**src/rtl/pcm_rx.sv**
```systemverilog
// I2S-format serial PCM receiver: oversamples bck/lrck/adata on scki, deserializes
// MSB-first left/right words and presents one stereo pair per frame with a valid strobe.
module pcm_rx #(
   parameter int WIDTH       = 16,
   parameter int SYNC_STAGES = 2,
   parameter int TIMEOUT     = 64
) (
   input  logic             scki,
   input  logic             rst_n,
   input  logic             bck,
   input  logic             lrck,
   input  logic             adata,
   output logic [WIDTH-1:0] left_data,
   output logic [WIDTH-1:0] right_data,
   output logic             valid,
   output logic             short_err,
   output logic             locked
);

   localparam int CW = $clog2(WIDTH + 1);
   localparam int TW = $clog2(TIMEOUT + 1);
   localparam logic [CW-1:0] WLAST = CW'(WIDTH - 1);
   localparam logic [TW-1:0] TLAST = TW'(TIMEOUT - 1);
   localparam logic [TW-1:0] TMAX  = TW'(TIMEOUT);

   typedef enum logic {IDLE, RUN} state_t;

   logic [SYNC_STAGES-1:0] bck_sync_q, bck_sync_d;
   logic [SYNC_STAGES-1:0] lrck_sync_q, lrck_sync_d;
   logic [SYNC_STAGES-1:0] adata_sync_q, adata_sync_d;
   logic bck_prev_q, bck_prev_d;
   logic bck_rise;

   // Two-stage edge pipeline: detect stage, then capture/boundary stage.
   logic rise_q, rise_d, lrck_p_q, lrck_p_d, adata_p_q, adata_p_d;
   logic cap_rise_q, cap_rise_d, cap_bnd_q, cap_bnd_d;
   logic cap_lrck_q, cap_lrck_d, cap_adata_q, cap_adata_d;
   logic lrck_last_q, lrck_last_d;

   state_t           state_q, state_d;
   logic [WIDTH-1:0] shreg_q, shreg_d, hold_q, hold_d;
   logic [CW-1:0]    cnt_q, cnt_d, cnt_inc;
   logic             left_ok_q, left_ok_d;
   logic [WIDTH-1:0] left_q, left_d, right_q, right_d;
   logic             valid_q, valid_d, short_q, short_d, locked_q, locked_d;
   logic [TW-1:0]    to_q, to_d;
   logic             timeout_hit;
   logic [WIDTH-1:0] word;

   // NOTE: every signal driven here gets a default first so no latch is inferred.
   always_comb begin
      bck_sync_d   = {bck_sync_q[SYNC_STAGES-2:0], bck};
      lrck_sync_d  = {lrck_sync_q[SYNC_STAGES-2:0], lrck};
      adata_sync_d = {adata_sync_q[SYNC_STAGES-2:0], adata};
      bck_prev_d   = bck_sync_q[SYNC_STAGES-1];
      bck_rise     = bck_sync_q[SYNC_STAGES-1] & ~bck_prev_q;

      rise_d    = bck_rise;
      lrck_p_d  = lrck_sync_q[SYNC_STAGES-1];
      adata_p_d = adata_sync_q[SYNC_STAGES-1];

      cap_rise_d  = rise_q;
      cap_bnd_d   = rise_q & (lrck_p_q ^ lrck_last_q);
      cap_lrck_d  = cap_lrck_q;
      cap_adata_d = cap_adata_q;
      lrck_last_d = lrck_last_q;
      if (rise_q) begin
         cap_lrck_d  = lrck_p_q;
         cap_adata_d = adata_p_q;
         lrck_last_d = lrck_p_q;
      end

      // A bck rise always wins over timeout expiry in the same cycle.
      to_d        = to_q;
      timeout_hit = 1'b0;
      if (rise_q) begin
         to_d = '0;
      end else if (to_q != TMAX) begin
         to_d        = to_q + TW'(1);
         timeout_hit = (to_q == TLAST);
      end
   end

   always_comb begin
      state_d   = state_q;
      shreg_d   = shreg_q;
      cnt_d     = cnt_q;
      hold_d    = hold_q;
      left_ok_d = left_ok_q;
      left_d    = left_q;
      right_d   = right_q;
      valid_d   = 1'b0;
      short_d   = 1'b0;
      locked_d  = locked_q;

      // Word as it stands after writing the current bit; count saturates at WIDTH.
      word    = shreg_q;
      cnt_inc = cnt_q;
      if (cnt_q <= WLAST) begin
         cnt_inc = cnt_q + CW'(1);
         for (int i = 0; i < WIDTH; i++) begin
            if (cnt_q == CW'(WIDTH - 1 - i)) word[i] = cap_adata_q;
         end
      end

      case (state_q)
         IDLE: begin
            if (cap_rise_q && cap_bnd_q) begin
               state_d   = RUN;
               shreg_d   = '0;
               cnt_d     = '0;
               left_ok_d = 1'b0;
               locked_d  = 1'b1;
            end
         end
         RUN: begin
            if (cap_rise_q && cap_bnd_q) begin
               if (cap_lrck_q) begin
                  hold_d    = word;
                  left_ok_d = 1'b1;
               end else begin
                  if (left_ok_q) begin
                     left_d  = hold_q;
                     right_d = word;
                     valid_d = 1'b1;
                  end
                  left_ok_d = 1'b0;
               end
               short_d = (cnt_q < WLAST);
               shreg_d = '0;
               cnt_d   = '0;
            end else if (cap_rise_q) begin
               shreg_d = word;
               cnt_d   = cnt_inc;
            end
         end
         default: state_d = IDLE;
      endcase

      if (timeout_hit) begin
         state_d   = IDLE;
         locked_d  = 1'b0;
         left_ok_d = 1'b0;
      end
   end

   // NOTE: state flops use non-blocking assignments so every register samples pre-edge values.
   always_ff @(posedge scki or negedge rst_n) begin
      if (!rst_n) begin
         bck_sync_q   <= '0;
         lrck_sync_q  <= '0;
         adata_sync_q <= '0;
         bck_prev_q   <= 1'b0;
         rise_q       <= 1'b0;
         lrck_p_q     <= 1'b0;
         adata_p_q    <= 1'b0;
         cap_rise_q   <= 1'b0;
         cap_bnd_q    <= 1'b0;
         cap_lrck_q   <= 1'b0;
         cap_adata_q  <= 1'b0;
         lrck_last_q  <= 1'b0;
         state_q      <= IDLE;
         shreg_q      <= '0;
         cnt_q        <= '0;
         hold_q       <= '0;
         left_ok_q    <= 1'b0;
         left_q       <= '0;
         right_q      <= '0;
         valid_q      <= 1'b0;
         short_q      <= 1'b0;
         locked_q     <= 1'b0;
         to_q         <= '0;
      end else begin
         bck_sync_q   <= bck_sync_d;
         lrck_sync_q  <= lrck_sync_d;
         adata_sync_q <= adata_sync_d;
         bck_prev_q   <= bck_prev_d;
         rise_q       <= rise_d;
         lrck_p_q     <= lrck_p_d;
         adata_p_q    <= adata_p_d;
         cap_rise_q   <= cap_rise_d;
         cap_bnd_q    <= cap_bnd_d;
         cap_lrck_q   <= cap_lrck_d;
         cap_adata_q  <= cap_adata_d;
         lrck_last_q  <= lrck_last_d;
         state_q      <= state_d;
         shreg_q      <= shreg_d;
         cnt_q        <= cnt_d;
         hold_q       <= hold_d;
         left_ok_q    <= left_ok_d;
         left_q       <= left_d;
         right_q      <= right_d;
         valid_q      <= valid_d;
         short_q      <= short_d;
         locked_q     <= locked_d;
         to_q         <= to_d;
      end
   end

   assign left_data  = left_q;
   assign right_data = right_q;
   assign valid      = valid_q;
   assign short_err  = short_q;
   assign locked     = locked_q;

endmodule

```
**config.mk**
```make
export PLATFORM = ihp-sg13g2
export DESIGN_NAME = pcm_rx
export DESIGN_NICKNAME = d
export VERILOG_FILES = /design/src/rtl/pcm_rx.sv
export SDC_FILE = /design/constraint.sdc
export NUM_CORES = 1
export LEC_CHECK = 0
export ABC_AREA = 1
export BUFFER_PORTS_ARGS = -buffer_cell sg13g2_buf_2
export CELL_PAD_IN_SITES_DETAIL_PLACEMENT = 0
export CELL_PAD_IN_SITES_GLOBAL_PLACEMENT = 1
export CORE_ASPECT_RATIO = 1.1
export CORE_MARGIN = 25
export CORE_UTILIZATION = 47
export CTS_BUF_LIST = sg13g2_buf_4 sg13g2_buf_8 sg13g2_buf_16
export DETAILED_ROUTE_END_ITERATION = 6
export GPL_TIMING_DRIVEN = 0
export PLACE_DENSITY = 0.82
export SLEW_MARGIN = 20
export SYNTH_ARGS = -nofsm -noshare
export SYNTH_HDL_FRONTEND = slang
export SYNTH_SLANG_ARGS = --single-unit
```
**constraint.sdc**
```tcl
create_clock -name scki -period 1 [get_ports scki]
set_input_delay 0.1 -clock scki [delete_from_list [all_inputs] [get_ports scki]]
set_output_delay 0.1 -clock scki [all_outputs]
set_load 0.03 [all_outputs]
```
**ihp-sg13g2_excerpts/config.mk**
```make
# From ihp-sg13g2/config.mk (excerpt)
# A value set with ?= is a default, which the design's own settings replace.
export DONT_USE_CELLS += \
sg13g2_lgcp_1 \
sg13g2_sighold \
sg13g2_slgcp_1 \
sg13g2_dfrbp_2
export MIN_ROUTING_LAYER    ?= Metal2
export MAX_ROUTING_LAYER    ?= Metal5
```
**ihp-sg13g2_excerpts/tech.lef**
```lef
# From ihp-sg13g2/lef/sg13g2_tech.lef (excerpt)
LAYER Metal2
  TYPE ROUTING ;
  DIRECTION VERTICAL ;
  PITCH 0.48 ;
  WIDTH 0.20 ;
END Metal2
LAYER Metal3
  TYPE ROUTING ;
  DIRECTION HORIZONTAL ;
  PITCH 0.42 ;
  WIDTH 0.20 ;
END Metal3
LAYER Metal4
  TYPE ROUTING ;
  DIRECTION VERTICAL ;
  PITCH 0.48 ;
  WIDTH 0.20 ;
END Metal4
LAYER Metal5
  TYPE ROUTING ;
  DIRECTION HORIZONTAL ;
  PITCH 0.42 ;
  WIDTH 0.20 ;
END Metal5
# From ihp-sg13g2/lef/sg13g2_stdcell.lef (excerpt)
SITE CoreSite
  CLASS CORE ;
  SIZE 0.48 BY 3.78 ;
END CoreSite
```
**ihp-sg13g2_excerpts/setRC.tcl**
```tcl
# From ihp-sg13g2/setRC.tcl (excerpt)
# Resistance in kohm and capacitance in pF, per um of wire. Final timing uses extracted values instead.
set_layer_rc -layer Metal2 -resistance 2.53519E-03 -capacitance 1.69121E-04
set_layer_rc -layer Metal3 -resistance 1.54329E-03 -capacitance 1.82832E-04
set_layer_rc -layer Metal4 -resistance 6.31424E-04 -capacitance 1.66454E-04
set_layer_rc -layer Metal5 -resistance 6.84051E-04 -capacitance 8.57431E-05
set_wire_rc -signal -resistance 2.07259E-03 -capacitance 1.73072E-04
set_wire_rc -clock -resistance 2.48603E-03 -capacitance 1.44812E-04
```
**ihp-sg13g2_excerpts/cells.lib**
```liberty
/* An excerpt, not the whole library; the values are those that the flow read. Cells: for some kinds
   of gate, the type with the most total area after synthesis of run 1. It also covers part of the
   worst setup path after synthesis of run 1. Delay tables are given for some arcs of that path, cut
   to the rows and columns near its slews and loads. Everything else is left out. */
/* ihp-sg13g2/lib/sg13g2_stdcell_typ_1p20V_25C.lib */
library (sg13g2_stdcell_typ_1p20V_25C) {
  delay_model : table_lookup;
  capacitive_load_unit (1,pf);
  leakage_power_unit : "1pW";
  time_unit : "1ns";
  voltage_unit : "1V";
  input_threshold_pct_fall : 50;
  input_threshold_pct_rise : 50;
  nom_temperature : 25;
  nom_voltage : 1.2;
  output_threshold_pct_fall : 50;
  output_threshold_pct_rise : 50;
  slew_lower_threshold_pct_fall : 20;
  slew_lower_threshold_pct_rise : 20;
  slew_upper_threshold_pct_fall : 80;
  slew_upper_threshold_pct_rise : 80;
  operating_conditions (sg13g2_stdcell_typ_1p20V_25C) {
    process : 1;
    temperature : 25;
    voltage : 1.2;
  }
  lu_table_template (TIMING_DELAY_7x7ds1) {
    variable_1 : input_net_transition;
    variable_2 : total_output_net_capacitance;
  }
  cell (sg13g2_buf_8) {
    area : 23.5872;
    pin (X) {
      direction : "output";
      function : "A";
      max_capacitance : 2.4;
      timing () {
        related_pin : "A";
        timing_sense : positive_unate;
        timing_type : combinational;
        cell_rise (TIMING_DELAY_7x7ds1) {
          index_1 ("0.0966, 0.174, 0.3294");
          index_2 ("0.001, 0.1872");
          values ( \
            "0.0936785, 0.167695", \
            "0.118276, 0.194256", \
            "0.153844, 0.234287" \
          );
        }
      }
    }
    pin (A) {
      direction : "input";
      capacitance : 0.00856578;
    }
  }
  cell (sg13g2_dfrbpq_1) {
    area : 48.9888;
    cell_leakage_power : 510.516;
    pin (Q) {
      direction : "output";
      function : "IQ";
      max_capacitance : 0.3;
      timing () {
        related_pin : "CLK";
        timing_sense : non_unate;
        timing_type : rising_edge;
        cell_rise (TIMING_DELAY_7x7ds1) {
          index_1 ("0.0186, 0.0966");
          index_2 ("0.001, 0.0234");
          values ( \
            "0.156312, 0.221556", \
            "0.193883, 0.259702" \
          );
        }
      }
    }
    pin (CLK) {
      direction : "input";
      capacitance : 0.00276968;
    }
    pin (D) {
      direction : "input";
      capacitance : 0.00141962;
    }
    pin (RESET_B) {
      direction : "input";
      capacitance : 0.00508666;
    }
    ff (IQ,IQN) {
      clear : "RESET_B'";
      clocked_on : "CLK";
      next_state : "D";
    }
  }
  cell (sg13g2_mux2_1) {
    area : 18.144;
    cell_leakage_power : 246.339;
    pin (X) {
      direction : "output";
      function : "(!S*A0)+(S*A1)";
      max_capacitance : 0.3;
    }
    pin (A0) {
      direction : "input";
      capacitance : 0.00278055;
    }
    pin (A1) {
      direction : "input";
      capacitance : 0.00288461;
    }
    pin (S) {
      direction : "input";
      capacitance : 0.00505031;
    }
  }
  cell (sg13g2_nand2_1) {
    area : 7.2576;
    cell_leakage_power : 81.2456;
    pin (Y) {
      direction : "output";
      function : "!(A*B)";
      max_capacitance : 0.3;
      timing () {
        related_pin : "A";
        timing_sense : negative_unate;
        timing_type : combinational;
        cell_rise (TIMING_DELAY_7x7ds1) {
          index_1 ("0.0186, 0.0966, 0.174");
          index_2 ("0.001, 0.0234");
          values ( \
            "0.022718, 0.0868603", \
            "0.0437056, 0.129513", \
            "0.0541793, 0.163308" \
          );
        }
      }
    }
    pin (A) {
      direction : "input";
      capacitance : 0.00288593;
    }
    pin (B) {
      direction : "input";
      capacitance : 0.00297812;
    }
  }
  cell (sg13g2_nand2_2) {
    area : 10.8864;
    pin (Y) {
      direction : "output";
      function : "!(A*B)";
      max_capacitance : 0.6;
      timing () {
        related_pin : "B";
        timing_sense : negative_unate;
        timing_type : combinational;
        cell_fall (TIMING_DELAY_7x7ds1) {
          index_1 ("0.0186, 0.0966");
          index_2 ("0.001, 0.0468");
          values ( \
            "0.0335398, 0.133185", \
            "0.0573555, 0.170153" \
          );
        }
      }
    }
    pin (A) {
      direction : "input";
      capacitance : 0.00559162;
    }
    pin (B) {
      direction : "input";
      capacitance : 0.00571313;
    }
  }
  cell (sg13g2_nand3_1) {
    area : 9.072;
    pin (Y) {
      direction : "output";
      function : "!(A*B*C)";
      max_capacitance : 0.3;
      timing () {
        related_pin : "C";
        timing_sense : negative_unate;
        timing_type : combinational;
        cell_fall (TIMING_DELAY_7x7ds1) {
          index_1 ("0.0186, 0.0966");
          index_2 ("0.001, 0.0234, 0.039");
          values ( \
            "0.0571511, 0.192513, 0.285443", \
            "0.0828929, 0.223763, 0.317191" \
          );
        }
      }
    }
    pin (A) {
      direction : "input";
      capacitance : 0.00287977;
    }
    pin (B) {
      direction : "input";
      capacitance : 0.00300949;
    }
    pin (C) {
      direction : "input";
      capacitance : 0.00297917;
    }
  }
  cell (sg13g2_nor3_2) {
    area : 16.3296;
    pin (Y) {
      direction : "output";
      function : "!(A+B+C)";
      max_capacitance : 0.6;
      timing () {
        related_pin : "C";
        timing_sense : negative_unate;
        timing_type : combinational;
        cell_rise (TIMING_DELAY_7x7ds1) {
          index_1 ("0.0186, 0.0966, 0.174");
          index_2 ("0.001, 0.0468");
          values ( \
            "0.0462979, 0.253526", \
            "0.0695274, 0.282839", \
            "0.0837911, 0.313448" \
          );
        }
      }
    }
    pin (A) {
      direction : "input";
      capacitance : 0.00575969;
    }
    pin (B) {
      direction : "input";
      capacitance : 0.0057518;
    }
    pin (C) {
      direction : "input";
      capacitance : 0.00557185;
    }
  }
}
```
Cells and area after synthesis of run 1, for the excerpt's cell types
{"cell": "dfrbpq_1", "count": 95, "area_um2": 4653.9}
{"cell": "nand2_1", "count": 142, "area_um2": 1030.6}
{"cell": "nand3_1", "count": 68, "area_um2": 616.9}
{"cell": "mux2_1", "count": 16, "area_um2": 290.3}
{"cell": "buf_8", "count": 3, "area_um2": 70.8}
{"cell": "nor3_2", "count": 4, "area_um2": 65.3}
{"cell": "nand2_2", "count": 2, "area_um2": 21.8}
{"cell": "other types (13)", "count": 96, "area_um2": 733.0}
{"cell": "all cells", "count": 426, "area_um2": 7482.6}

Slew, load and delay along the worst setup path after synthesis of run 1
OpenSTA, ideal clock, no wires.
{"block": "synth_path_start", "kind": "flip-flop to flip-flop", "launch_clock_arrival_ns": 0.0000}
{"cell": "dfrbpq_1", "pins": "CLK to Q", "edges": "rise to rise", "in_slew_ns": 0.0000, "load_cap_pF": 0.0146, "arc_delay_ns": 0.1870}
{"cell": "nand2_2", "pins": "B to Y", "edges": "rise to fall", "in_slew_ns": 0.0695, "load_cap_pF": 0.0198, "arc_delay_ns": 0.0934}
{"cell": "nor3_2", "pins": "C to Y", "edges": "fall to rise", "in_slew_ns": 0.0734, "load_cap_pF": 0.0387, "arc_delay_ns": 0.2369}
{"cell": "buf_8", "pins": "A to X", "edges": "rise to rise", "in_slew_ns": 0.2744, "load_cap_pF": 0.0310, "arc_delay_ns": 0.1540}
{"cell": "nand3_1", "pins": "C to Y", "edges": "rise to fall", "in_slew_ns": 0.0403, "load_cap_pF": 0.0028, "arc_delay_ns": 0.0756}
{"cell": "nand2_1", "pins": "A to Y", "edges": "fall to rise", "in_slew_ns": 0.0550, "load_cap_pF": 0.0014, "arc_delay_ns": 0.0339}
{"block": "synth_capture", "arrival_ns": 0.7807, "required_ns": 0.8830, "slack_ns": 0.1024}

==> metrics.txt, run 1 <==
first-pass GRT wire length 21500 um; worst hold margin 0.102 ns; Synth Cell Area 7480 um^2; Vias/cell 5.96; Mean Syn Cell Area 17.6 um^2; Tap Cells 0; area leader, netlist dfrbpq_1; io pins 40; Metal4 WL 550 um; Die Ht 182 um; crit path time final 0.959 ns; clock share of power 0.335; Clock Latency Late Sink 0.46 ns; post-DP HPWL 9890 um; status finished with violations; RSZ-0062 raised after global routing yes; Worst path most repeated cell buf_16; family with the most delay on the worst path buffers and inverters; Final nets 543; post-route ant nets 0; area occupied by registers 4660 um^2; Metal2 GRT Util 0.152; area share of the largest cell type after synthesis 0.622; Metal2 Wirelength 7250 um; CTS Buf Count 17; Metal4 GRT Util 0.00330; Buffers on Ports 39; worst endpoint data arrival time 1.30 ns; footprint of the multi-input gates 2540 um^2; register share of total power 0.546; Die Wd 170 um; number of stages on the worst setup path 8; Worst setup EP type flop; Logic pwr share 0.119; syn nets 431; Hold Path Depth 2; pin count of the biggest net entering global routing 17; Syn-to-layout area delta 25.8%; Critical Path Max Stage Delay 0.19 ns; Cell Pwr Density 1130 nW/um^2; worst path cell trace nand2_2, buf_2, nor3_2, buf_8, buf_16, buf_16, nand3_1, nand2_1; skew final 0.00352 ns; depth of the worst register-to-register path 8; initial antenna violation count 0; register area share after synthesis 0.622; MaxCap Viol Count 0; Hold Violations, Final 0; grt peak-use layer Metal2; critical path's slowest cell dfrbpq_2; P_sw 2.05 mW; GR Util Metal3 0.0970; Initial Utilization 0.487; Worst Setup EP hold_q[12]; WP buf/inv 4; max-fanout violation count 1; crit path kind flop to flop; Worst-path clk slew 0.04 ns; slew margin rel. 0.868; worst setup path start cap_bnd_q; reg2reg end hold_q[12]; vias in the first global route 3318; Vias 3201; WL/cell 25.5 um; htree depth 4; drt total wl 13700 um; Synth Instances 426; GR Util All Layers 0.0617; initial DRC count 169; crit path launch type flop; # DRC 0; Slew Viols, Final 0; Synth area leaders dfrbpq_1, nand2_1, nand3_1, mux2_1, inv_1; Sw Share 0.193; RR Startpoint cap_bnd_q; VDD IR max 0.0293 V; Unique masters post-synth 20; Final Power 10.6 mW; antenna diode count 0; Fmax achieved 1040 MHz; Synth warnings 1; leakage 443 nW; Hold Crit Class input port to flop; DRT Pass-1 Iters 4; filler instances 764; Setup-failing EPs final 0; CTS tree built; routability cong. 0.492; critical path required time 1.34 ns; R2R setup slack 0.04 ns; total congestion overflow 0; FF+latch count, synth 95; cell row count 34; Routed Metal3 length 5870 um; failing checks fanout limit; Root Driver buf_4; core area 15400 um^2; CTS Buffer Depth 2; die area 31100 um^2; Tcrit/Tclk final 0.959; Worst-Margin Slew 0.331 ns; clock sinks 95; total internal power 8.56 mW; layout cell share with drive strength beyond 1 0.216; Critical Path Fanout Max 8
[what timing repair did]
item,4_1_cts,5_1_grt
cloned,0,0
hold buffers,4,0
gates resized for setup,30,25
endpoints found under the setup margin,57,63
endpoints found under the hold margin,5,0
pin swaps,8,15
setup buffers,10,12
[sequential cells by signal, summed over array words and instances (netlist names), 5 cells and up]
register	cells
cnt_q	5
hold_q	16
left_data	16
right_data	16
shreg_q	16
to_q	7
[metrics by stage]
| stage | cell area (um^2) | setup slack, ns | utilization | setup TNS [ns] | instances |
|---|---|---|---|---|---|
| floorplan | 7480 | 0.102 | - | 0 | 426 |
| global placement | 7840 | -0.510 | 0.510 | -50.28 | 465 |
| detailed placement | 8040 | -0.324 | 0.523 | -10.49 | 493 |
| CTS | 9090 | 0.0000285 | 0.592 | 0 | 525 |
| global route | 9420 | -0.0323 | 0.613 | -0.345 | 537 |
| finish | 9420 | 0.0413 | 0.613 | 0 | 537 |
[worst min path at each step]
| stage | end | start | slack [ns] |
|---|---|---|---|
| after detailed placement | adata_sync_q[1] | adata_sync_q[0] | 0.18 |
| after global routing | adata_sync_q[0] | adata | 0.08 |
| final | adata_sync_q[0] | adata | 0.10 |
| after global placement | adata_p_q | adata_sync_q[1] | 0.18 |
| after CTS | adata_sync_q[0] | adata | 0.08 |
| after floorplan | adata_sync_q[0] | adata | 0.13 |
[kinds of logic after synthesis]
logic type / after synthesis / share of synthesized area
flops: 95 / 0.622
mux: 16 / 0.0388
compound gates: 14 / 0.0170
simple gates: 257 / 0.278
buf+inv: 44 / 0.0444
[metal layers]
layer / part of all wire / vias to the layer above
Metal1: - / 1683
Metal2: 0.53 / 1439
Metal3: 0.43 / 77
Metal4: 0.040 / 2
Metal5: 0.00051 / -
[Yosys cell counts]
cell type  count
dfrbpq_1      95
o21ai_1        6
mux2_1        16
nand2_2        2
buf_4          2
buf_8          3
nor2b_1        3
nor4_1         1
nand2b_1       7
nand2_1      142
and2_1         1
nor2_1        19
a21oi_1        8
nand3_1       68
nor3_2         4
inv_4          2
nor2_2         3
inv_1         32
nor3_1         7
buf_1          5
[cell usage in the layout (no fill, tap or decap), drive strengths merged]
master         n
dlygate4sd3    4
dfrbpq        95
o21ai          6
nor3          11
nor2          22
nand2b         7
nand2        144
nor4           1
mux2          16
a21oi          8
inv           35
and2           1
nand3         68
nor2b          3
buf          116
[power groups by stage]
| stage | Combinational [mW] | Sequential [mW] | Clock (mW) |
|---|---|---|---|
| 5_1_grt | 1.41 | 5.81 | 3.75 |
| 2_1_floorplan | 0.654 | 5.79 | 0 |
| 4_1_cts | 1.10 | 5.75 | 3.61 |
| 6_report | 1.26 | 5.79 | 3.56 |
| 3_5_place_dp | 0.969 | 5.81 | 0 |
| 3_3_place_gp | 0.911 | 5.80 | 0 |
[cell type report]
type,count,area share
sequential,95,0.495
multi-input combinational,287,0.270
timing repair buffer,93,0.111
clock buffer,17,0.0786
inverter,34,0.0225
buffer,10,0.0220
clock inverter,1,0.000578
Note: power is estimated with default switching activity, not from simulation.
==> run 2: changes to the inputs <==
--- a/config.mk
+++ b/config.mk
@@ -11,11 +11,12 @@
 export CELL_PAD_IN_SITES_GLOBAL_PLACEMENT = 1
 export CORE_ASPECT_RATIO = 1.1
 export CORE_MARGIN = 25
-export CORE_UTILIZATION = 47
+export CORE_UTILIZATION = 35
 export CTS_BUF_LIST = sg13g2_buf_4 sg13g2_buf_8 sg13g2_buf_16
 export DETAILED_ROUTE_END_ITERATION = 6
 export GPL_TIMING_DRIVEN = 0
-export PLACE_DENSITY = 0.82
+export HOLD_SLACK_MARGIN = 0.15
+export PLACE_DENSITY = 0.64
 export SLEW_MARGIN = 20
 export SYNTH_ARGS = -nofsm -noshare
 export SYNTH_HDL_FRONTEND = slang
==> metrics.txt, run 2 (same netlist as run 1, synthesis figures left out) <==
antenna diode count 0; initial antenna violation count 0; CTS Buf Count 17; core area 21000 um^2; slew margin rel. 0.891; layout cell share with drive strength beyond 1 0.213; failing checks fanout limit; Slew Viols, Final 0; Clock Latency Late Sink 0.30 ns; max-fanout violation count 1; critical path required time 1.18 ns; worst setup path start cap_bnd_q; commonest non-fill, non-tap cell in the layout nand2_1; Die Wd 189 um; crit path launch type flop; post-route ant nets 0; Syn-to-layout area delta 24.2%; post-DP HPWL 10300 um; Vias/cell 5.83; total internal power 8.52 mW; Vias 3098; Worst Setup EP left_data[13]; placed insts 492; depth of the worst register-to-register path 7; Tcrit/Tclk final 0.977; MaxCap Viol Count 0; die area 38500 um^2; # DRC 0; reg2reg end left_data[13]; VDD IR max 0.0154 V; total congestion overflow 0; Worst-path clk slew 0.03 ns; crit path kind flop to flop; leakage 792 nW; Setup-failing EPs final 0; Die Ht 203 um; GR Util All Layers 0.0498; htree depth 4; register share of total power 0.549; Critical Path Fanout Max 8; CTS tree built; Hold Crit Class flop to flop; Buffers on Ports 39; cell area after layout 9290 um^2; initial DRC count 98; CTS Buffer Depth 2; drt total wl 14000 um; Logic pwr share 0.118; Sw Share 0.192; Root Driver buf_8; post-route insts no fill 531; Hold Violations, Final 0; DRT Pass-1 Iters 4; placed cell areas 8030 um^2; Initial Utilization 0.357; Final nets 537; most frequent cells in the layout nand2_1, dfrbpq_1, nand3_1; Worst-Margin Slew 0.273 ns; R2R setup slack 0.02 ns; cell row count 40; vias in the first global route 3205; clock share of power 0.333; pin count of the biggest net entering global routing 17; skew final 0.0134 ns; Tap Cells 0; status finished with violations; RSZ-0062 raised after global routing yes; RR Startpoint cap_bnd_q; io pins 40; routability cong. 0.485; Fmax achieved 1020 MHz; P_sw 2.03 mW; Final Power 10.6 mW; WL/cell 26.4 um; Worst setup EP type flop; Cell Pwr Density 1140 nW/um^2; worst endpoint data arrival time 1.16 ns; first-pass GRT wire length 21100 um; clock sinks 95; Core Util, Final 0.443; min-delay src lrck_sync_q[0]; crit path time final 0.977 ns; filler instances 1231
## run 2: area by class of cell
class | count | area [um^2] | share of cell area
sequential | 95 | 4660 | 0.502
timing repair buffer | 87 | 978 | 0.105
multi-input combinational | 287 | 2530 | 0.273
clock inverter | 1 | 5.44 | 0.000586
clock buffer | 17 | 749 | 0.0806
buffer | 10 | 156 | 0.0168
inverter | 34 | 209 | 0.0225
## run 2: how the worst min path moves through the flow
stage                                  to  slack [ns]  cells past startpoint
after floorplan           adata_sync_q[0]        0.13                      0
after global placement          adata_p_q        0.18                      0
after detailed placement   lrck_sync_q[1]        0.18                      0
after CTS                        lrck_p_q        0.19                      0
after global routing       lrck_sync_q[1]        0.20                      0
final                      lrck_sync_q[1]        0.19                      0
## run 2: power by group through the flow
| stage | Sequential (mW) | Clock (mW) | Combinational (mW) |
|---|---|---|---|
| 2_1_floorplan | 5.79 | 0 | 0.654 |
| 3_3_place_gp | 5.81 | 0 | 0.933 |
| 3_5_place_dp | 5.81 | 0 | 0.977 |
| 4_1_cts | 5.77 | 3.58 | 1.10 |
| 5_1_grt | 5.82 | 3.71 | 1.38 |
| 6_report | 5.79 | 3.52 | 1.24 |
## run 2: worst max-delay path, cell delays in order, from the launching register on
cell and delay, ns:
dfrbpq_2 0.19, nand2_2 0.09, nor2_2 0.08, nand2_2 0.09
buf_8 0.10, buf_4 0.10, buf_16 0.09, mux2_1 0.13
## run 2: what timing repair did
| item | 4_1_cts | 5_1_grt |
|---|---|---|
| hold endpoints to repair | 3 | 0 |
| hold buffers | 3 | 0 |
| resized for setup | 28 | 23 |
| endpoints found under the setup margin | 59 | 62 |
| setup buffers | 11 | 7 |
| pin swaps | 8 | 16 |
## run 2: per-stage QoR
step / worst slack [ns] / hold WS [ns] / TNS, ns
final: 0.0231 / 0.192 / 0
after global routing: -0.0359 / 0.196 / -0.130
after CTS: 0.00224 / 0.194 / 0
after detailed placement: -0.357 / 0.184 / -13.39
after global placement: -0.568 / 0.184 / -57.88
after floorplan: 0.102 / 0.132 / 0
## run 2: routing by layer
metal   wire [um]  vias up  GRT usage
Metal2       7480     1402      0.120
Metal1          -     1670          -
Metal4        123        0          0
Metal3       6410       26     0.0832
Metal5          0        -          0
==> run 3: changes to the inputs <==
--- a/config.mk
+++ b/config.mk
@@ -11,12 +11,12 @@
 export CELL_PAD_IN_SITES_GLOBAL_PLACEMENT = 1
 export CORE_ASPECT_RATIO = 1.1
 export CORE_MARGIN = 25
-export CORE_UTILIZATION = 35
+export CORE_UTILIZATION = 30
 export CTS_BUF_LIST = sg13g2_buf_4 sg13g2_buf_8 sg13g2_buf_16
 export DETAILED_ROUTE_END_ITERATION = 6
 export GPL_TIMING_DRIVEN = 0
 export HOLD_SLACK_MARGIN = 0.15
-export PLACE_DENSITY = 0.64
+export PLACE_DENSITY = 0.56
 export SLEW_MARGIN = 20
 export SYNTH_ARGS = -nofsm -noshare
 export SYNTH_HDL_FRONTEND = slang
==> metrics.txt, run 3 (same netlist as run 1, synthesis figures left out) <==
skew final 0.0122 ns; CTS tree built; htree depth 4; Worst setup EP type flop; die area 43300 um^2; DRT Pass-1 Iters 4; worst path cell trace nand2_2, buf_1, buf_1, inv_2, nor2_2, buf_4, buf_8, nand2_1, nand2_1; worst endpoint data arrival time 1.13 ns; Syn-to-layout area delta 26.1%; total congestion overflow 0; Root Driver buf_8; initial DRC count 112; Buffers on Ports 39; vias in the first global route 3303; Vias 3116; # DRC 0; Setup-failing EPs final 0; register share of total power 0.548; Metal4 WL 162 um; placed insts 491; leakage 993 nW; reg2reg end shreg_q[0]; Initial Utilization 0.307; Worst-Margin Slew 0.268 ns; worst setup margin 0.0469 ns; crit path kind flop to flop; Sw Share 0.194; most frequent cells in the layout nand2_1, dfrbpq_1, nand3_1; RSZ-0062 raised after global routing yes; Metal2 Wirelength 8060 um; Cell Pwr Density 1120 nW/um^2; Critical Path Max Stage Delay 0.18 ns; Die Ht 216 um; clock share of power 0.332; cell row count 43; P_sw 2.05 mW; Vias/cell 5.75; post-DP HPWL 10700 um; post-route insts no fill 542; WL/cell 27.5 um; critical path required time 1.18 ns; CTS Buffer Depth 2; failing checks fanout limit; family with the most delay on the worst path buffers and inverters; Logic pwr share 0.119; Hold Violations, Final 0; RR Startpoint cap_rise_q; crit path time final 0.953 ns; max-fanout violation count 1; Fmax achieved 1050 MHz; depth of the worst register-to-register path 9; Hold Crit Class input port to async pin; layout cell share with drive strength beyond 1 0.221; Routed Metal3 length 6700 um; status finished with violations; Tcrit/Tclk final 0.953; R2R setup slack 0.05 ns; first-pass GRT wire length 22400 um; initial antenna violation count 0; Slew Viols, Final 0; Die Wd 201 um; routability cong. 0.503; Tap Cells 0; io pins 40; critical path's slowest cell dfrbpq_2; Clock Latency Late Sink 0.31 ns; Worst-path clk slew 0.03 ns; drt total wl 14900 um; VDD IR max 0.0571 V; WP buf/inv 5; Place WS -0.347 ns; antenna diode count 0; CTS Buf Count 17; post-route ant nets 0; GR Util All Layers 0.0483; core area 24300 um^2; slew margin rel. 0.893; Critical Path Fanout Max 8; crit path launch type flop; total internal power 8.52 mW; Final nets 548; clock sinks 95; pin count of the biggest net entering global routing 17; MaxCap Viol Count 0; commonest non-fill, non-tap cell in the layout nand2_1
==> run 3: per-stage QoR <==
stage / hold WS (ns) / utilization / TNS [ns] / instance area, um^2 / total power, mW
2_1_floorplan: 0.132 / - / 0 / 7480 / 6.45
3_3_place_gp: 0.184 / 0.322 / -62.53 / 7840 / 6.76
3_5_place_dp: 0.184 / 0.330 / -14.35 / 8030 / 6.80
4_1_cts: 0.192 / 0.375 / -0.00548 / 9140 / 10.5
5_1_grt: 0.196 / 0.388 / -0.0457 / 9440 / 11.0
6_report: 0.189 / 0.388 / 0 / 9440 / 10.6
==> run 3: worst register-to-register path, stage delays in order (launching register included) <==
cell and delay [ns]:
dfrbpq_2 0.18, nand2_2 0.07, buf_1 0.08, buf_1 0.07
inv_2 0.05, nor2_2 0.07, buf_4 0.12, buf_8 0.09
nand2_1 0.05, nand2_1 0.04
==> run 3: what timing repair did <==
action | CTS | global route
endpoints found under the hold margin | 3 | 0
endpoints found under the setup margin | 57 | 66
hold buffers | 3 | 0
gates resized for setup | 35 | 31
pin swaps | 10 | 18
setup buffers | 18 | 16
gates cloned | 0 | 0
==> run 3: power groups by stage <==
stage / logic (mW) / clock network [mW] / registers [mW]
after CTS: 1.10 / 3.60 / 5.77
after floorplan: 0.654 / 0 / 5.79
after global placement: 0.947 / 0 / 5.81
final: 1.26 / 3.51 / 5.80
after detailed placement: 0.994 / 0 / 5.81
after global routing: 1.41 / 3.74 / 5.82
==> run 3: layer usage <==
layer	vias up	share of wire	global-route usage
Metal1	1691	-	-
Metal2	1403	0.54	0.116
Metal3	22	0.45	0.0809
Metal4	0	0.011	0
Metal5	-	0	0
==> run 3: area by class of cell <==
cell class,instances,area [um^2]
fill,1508,14900
sequential,95,4660
multi-input combinational,287,2540
timing repair buffer,100,1130
clock buffer,17,749
inverter,34,220
buffer,8,134
clock inverter,1,5.44
==> run 3: worst max-delay path by stage <==
stage                          start            end  slack, ns  depth (start not counted)
final                     cap_rise_q     shreg_q[0]       0.05                          9
after global routing      cap_rise_q    shreg_q[15]      -0.02                          9
after CTS                 cap_rise_q  left_data[14]     -0.005                          6
after detailed placement   cap_bnd_q  right_data[8]      -0.35                          8
after global placement         rst_n   left_data[3]      -0.61                          1
after floorplan            cap_bnd_q      hold_q[8]       0.10                          5
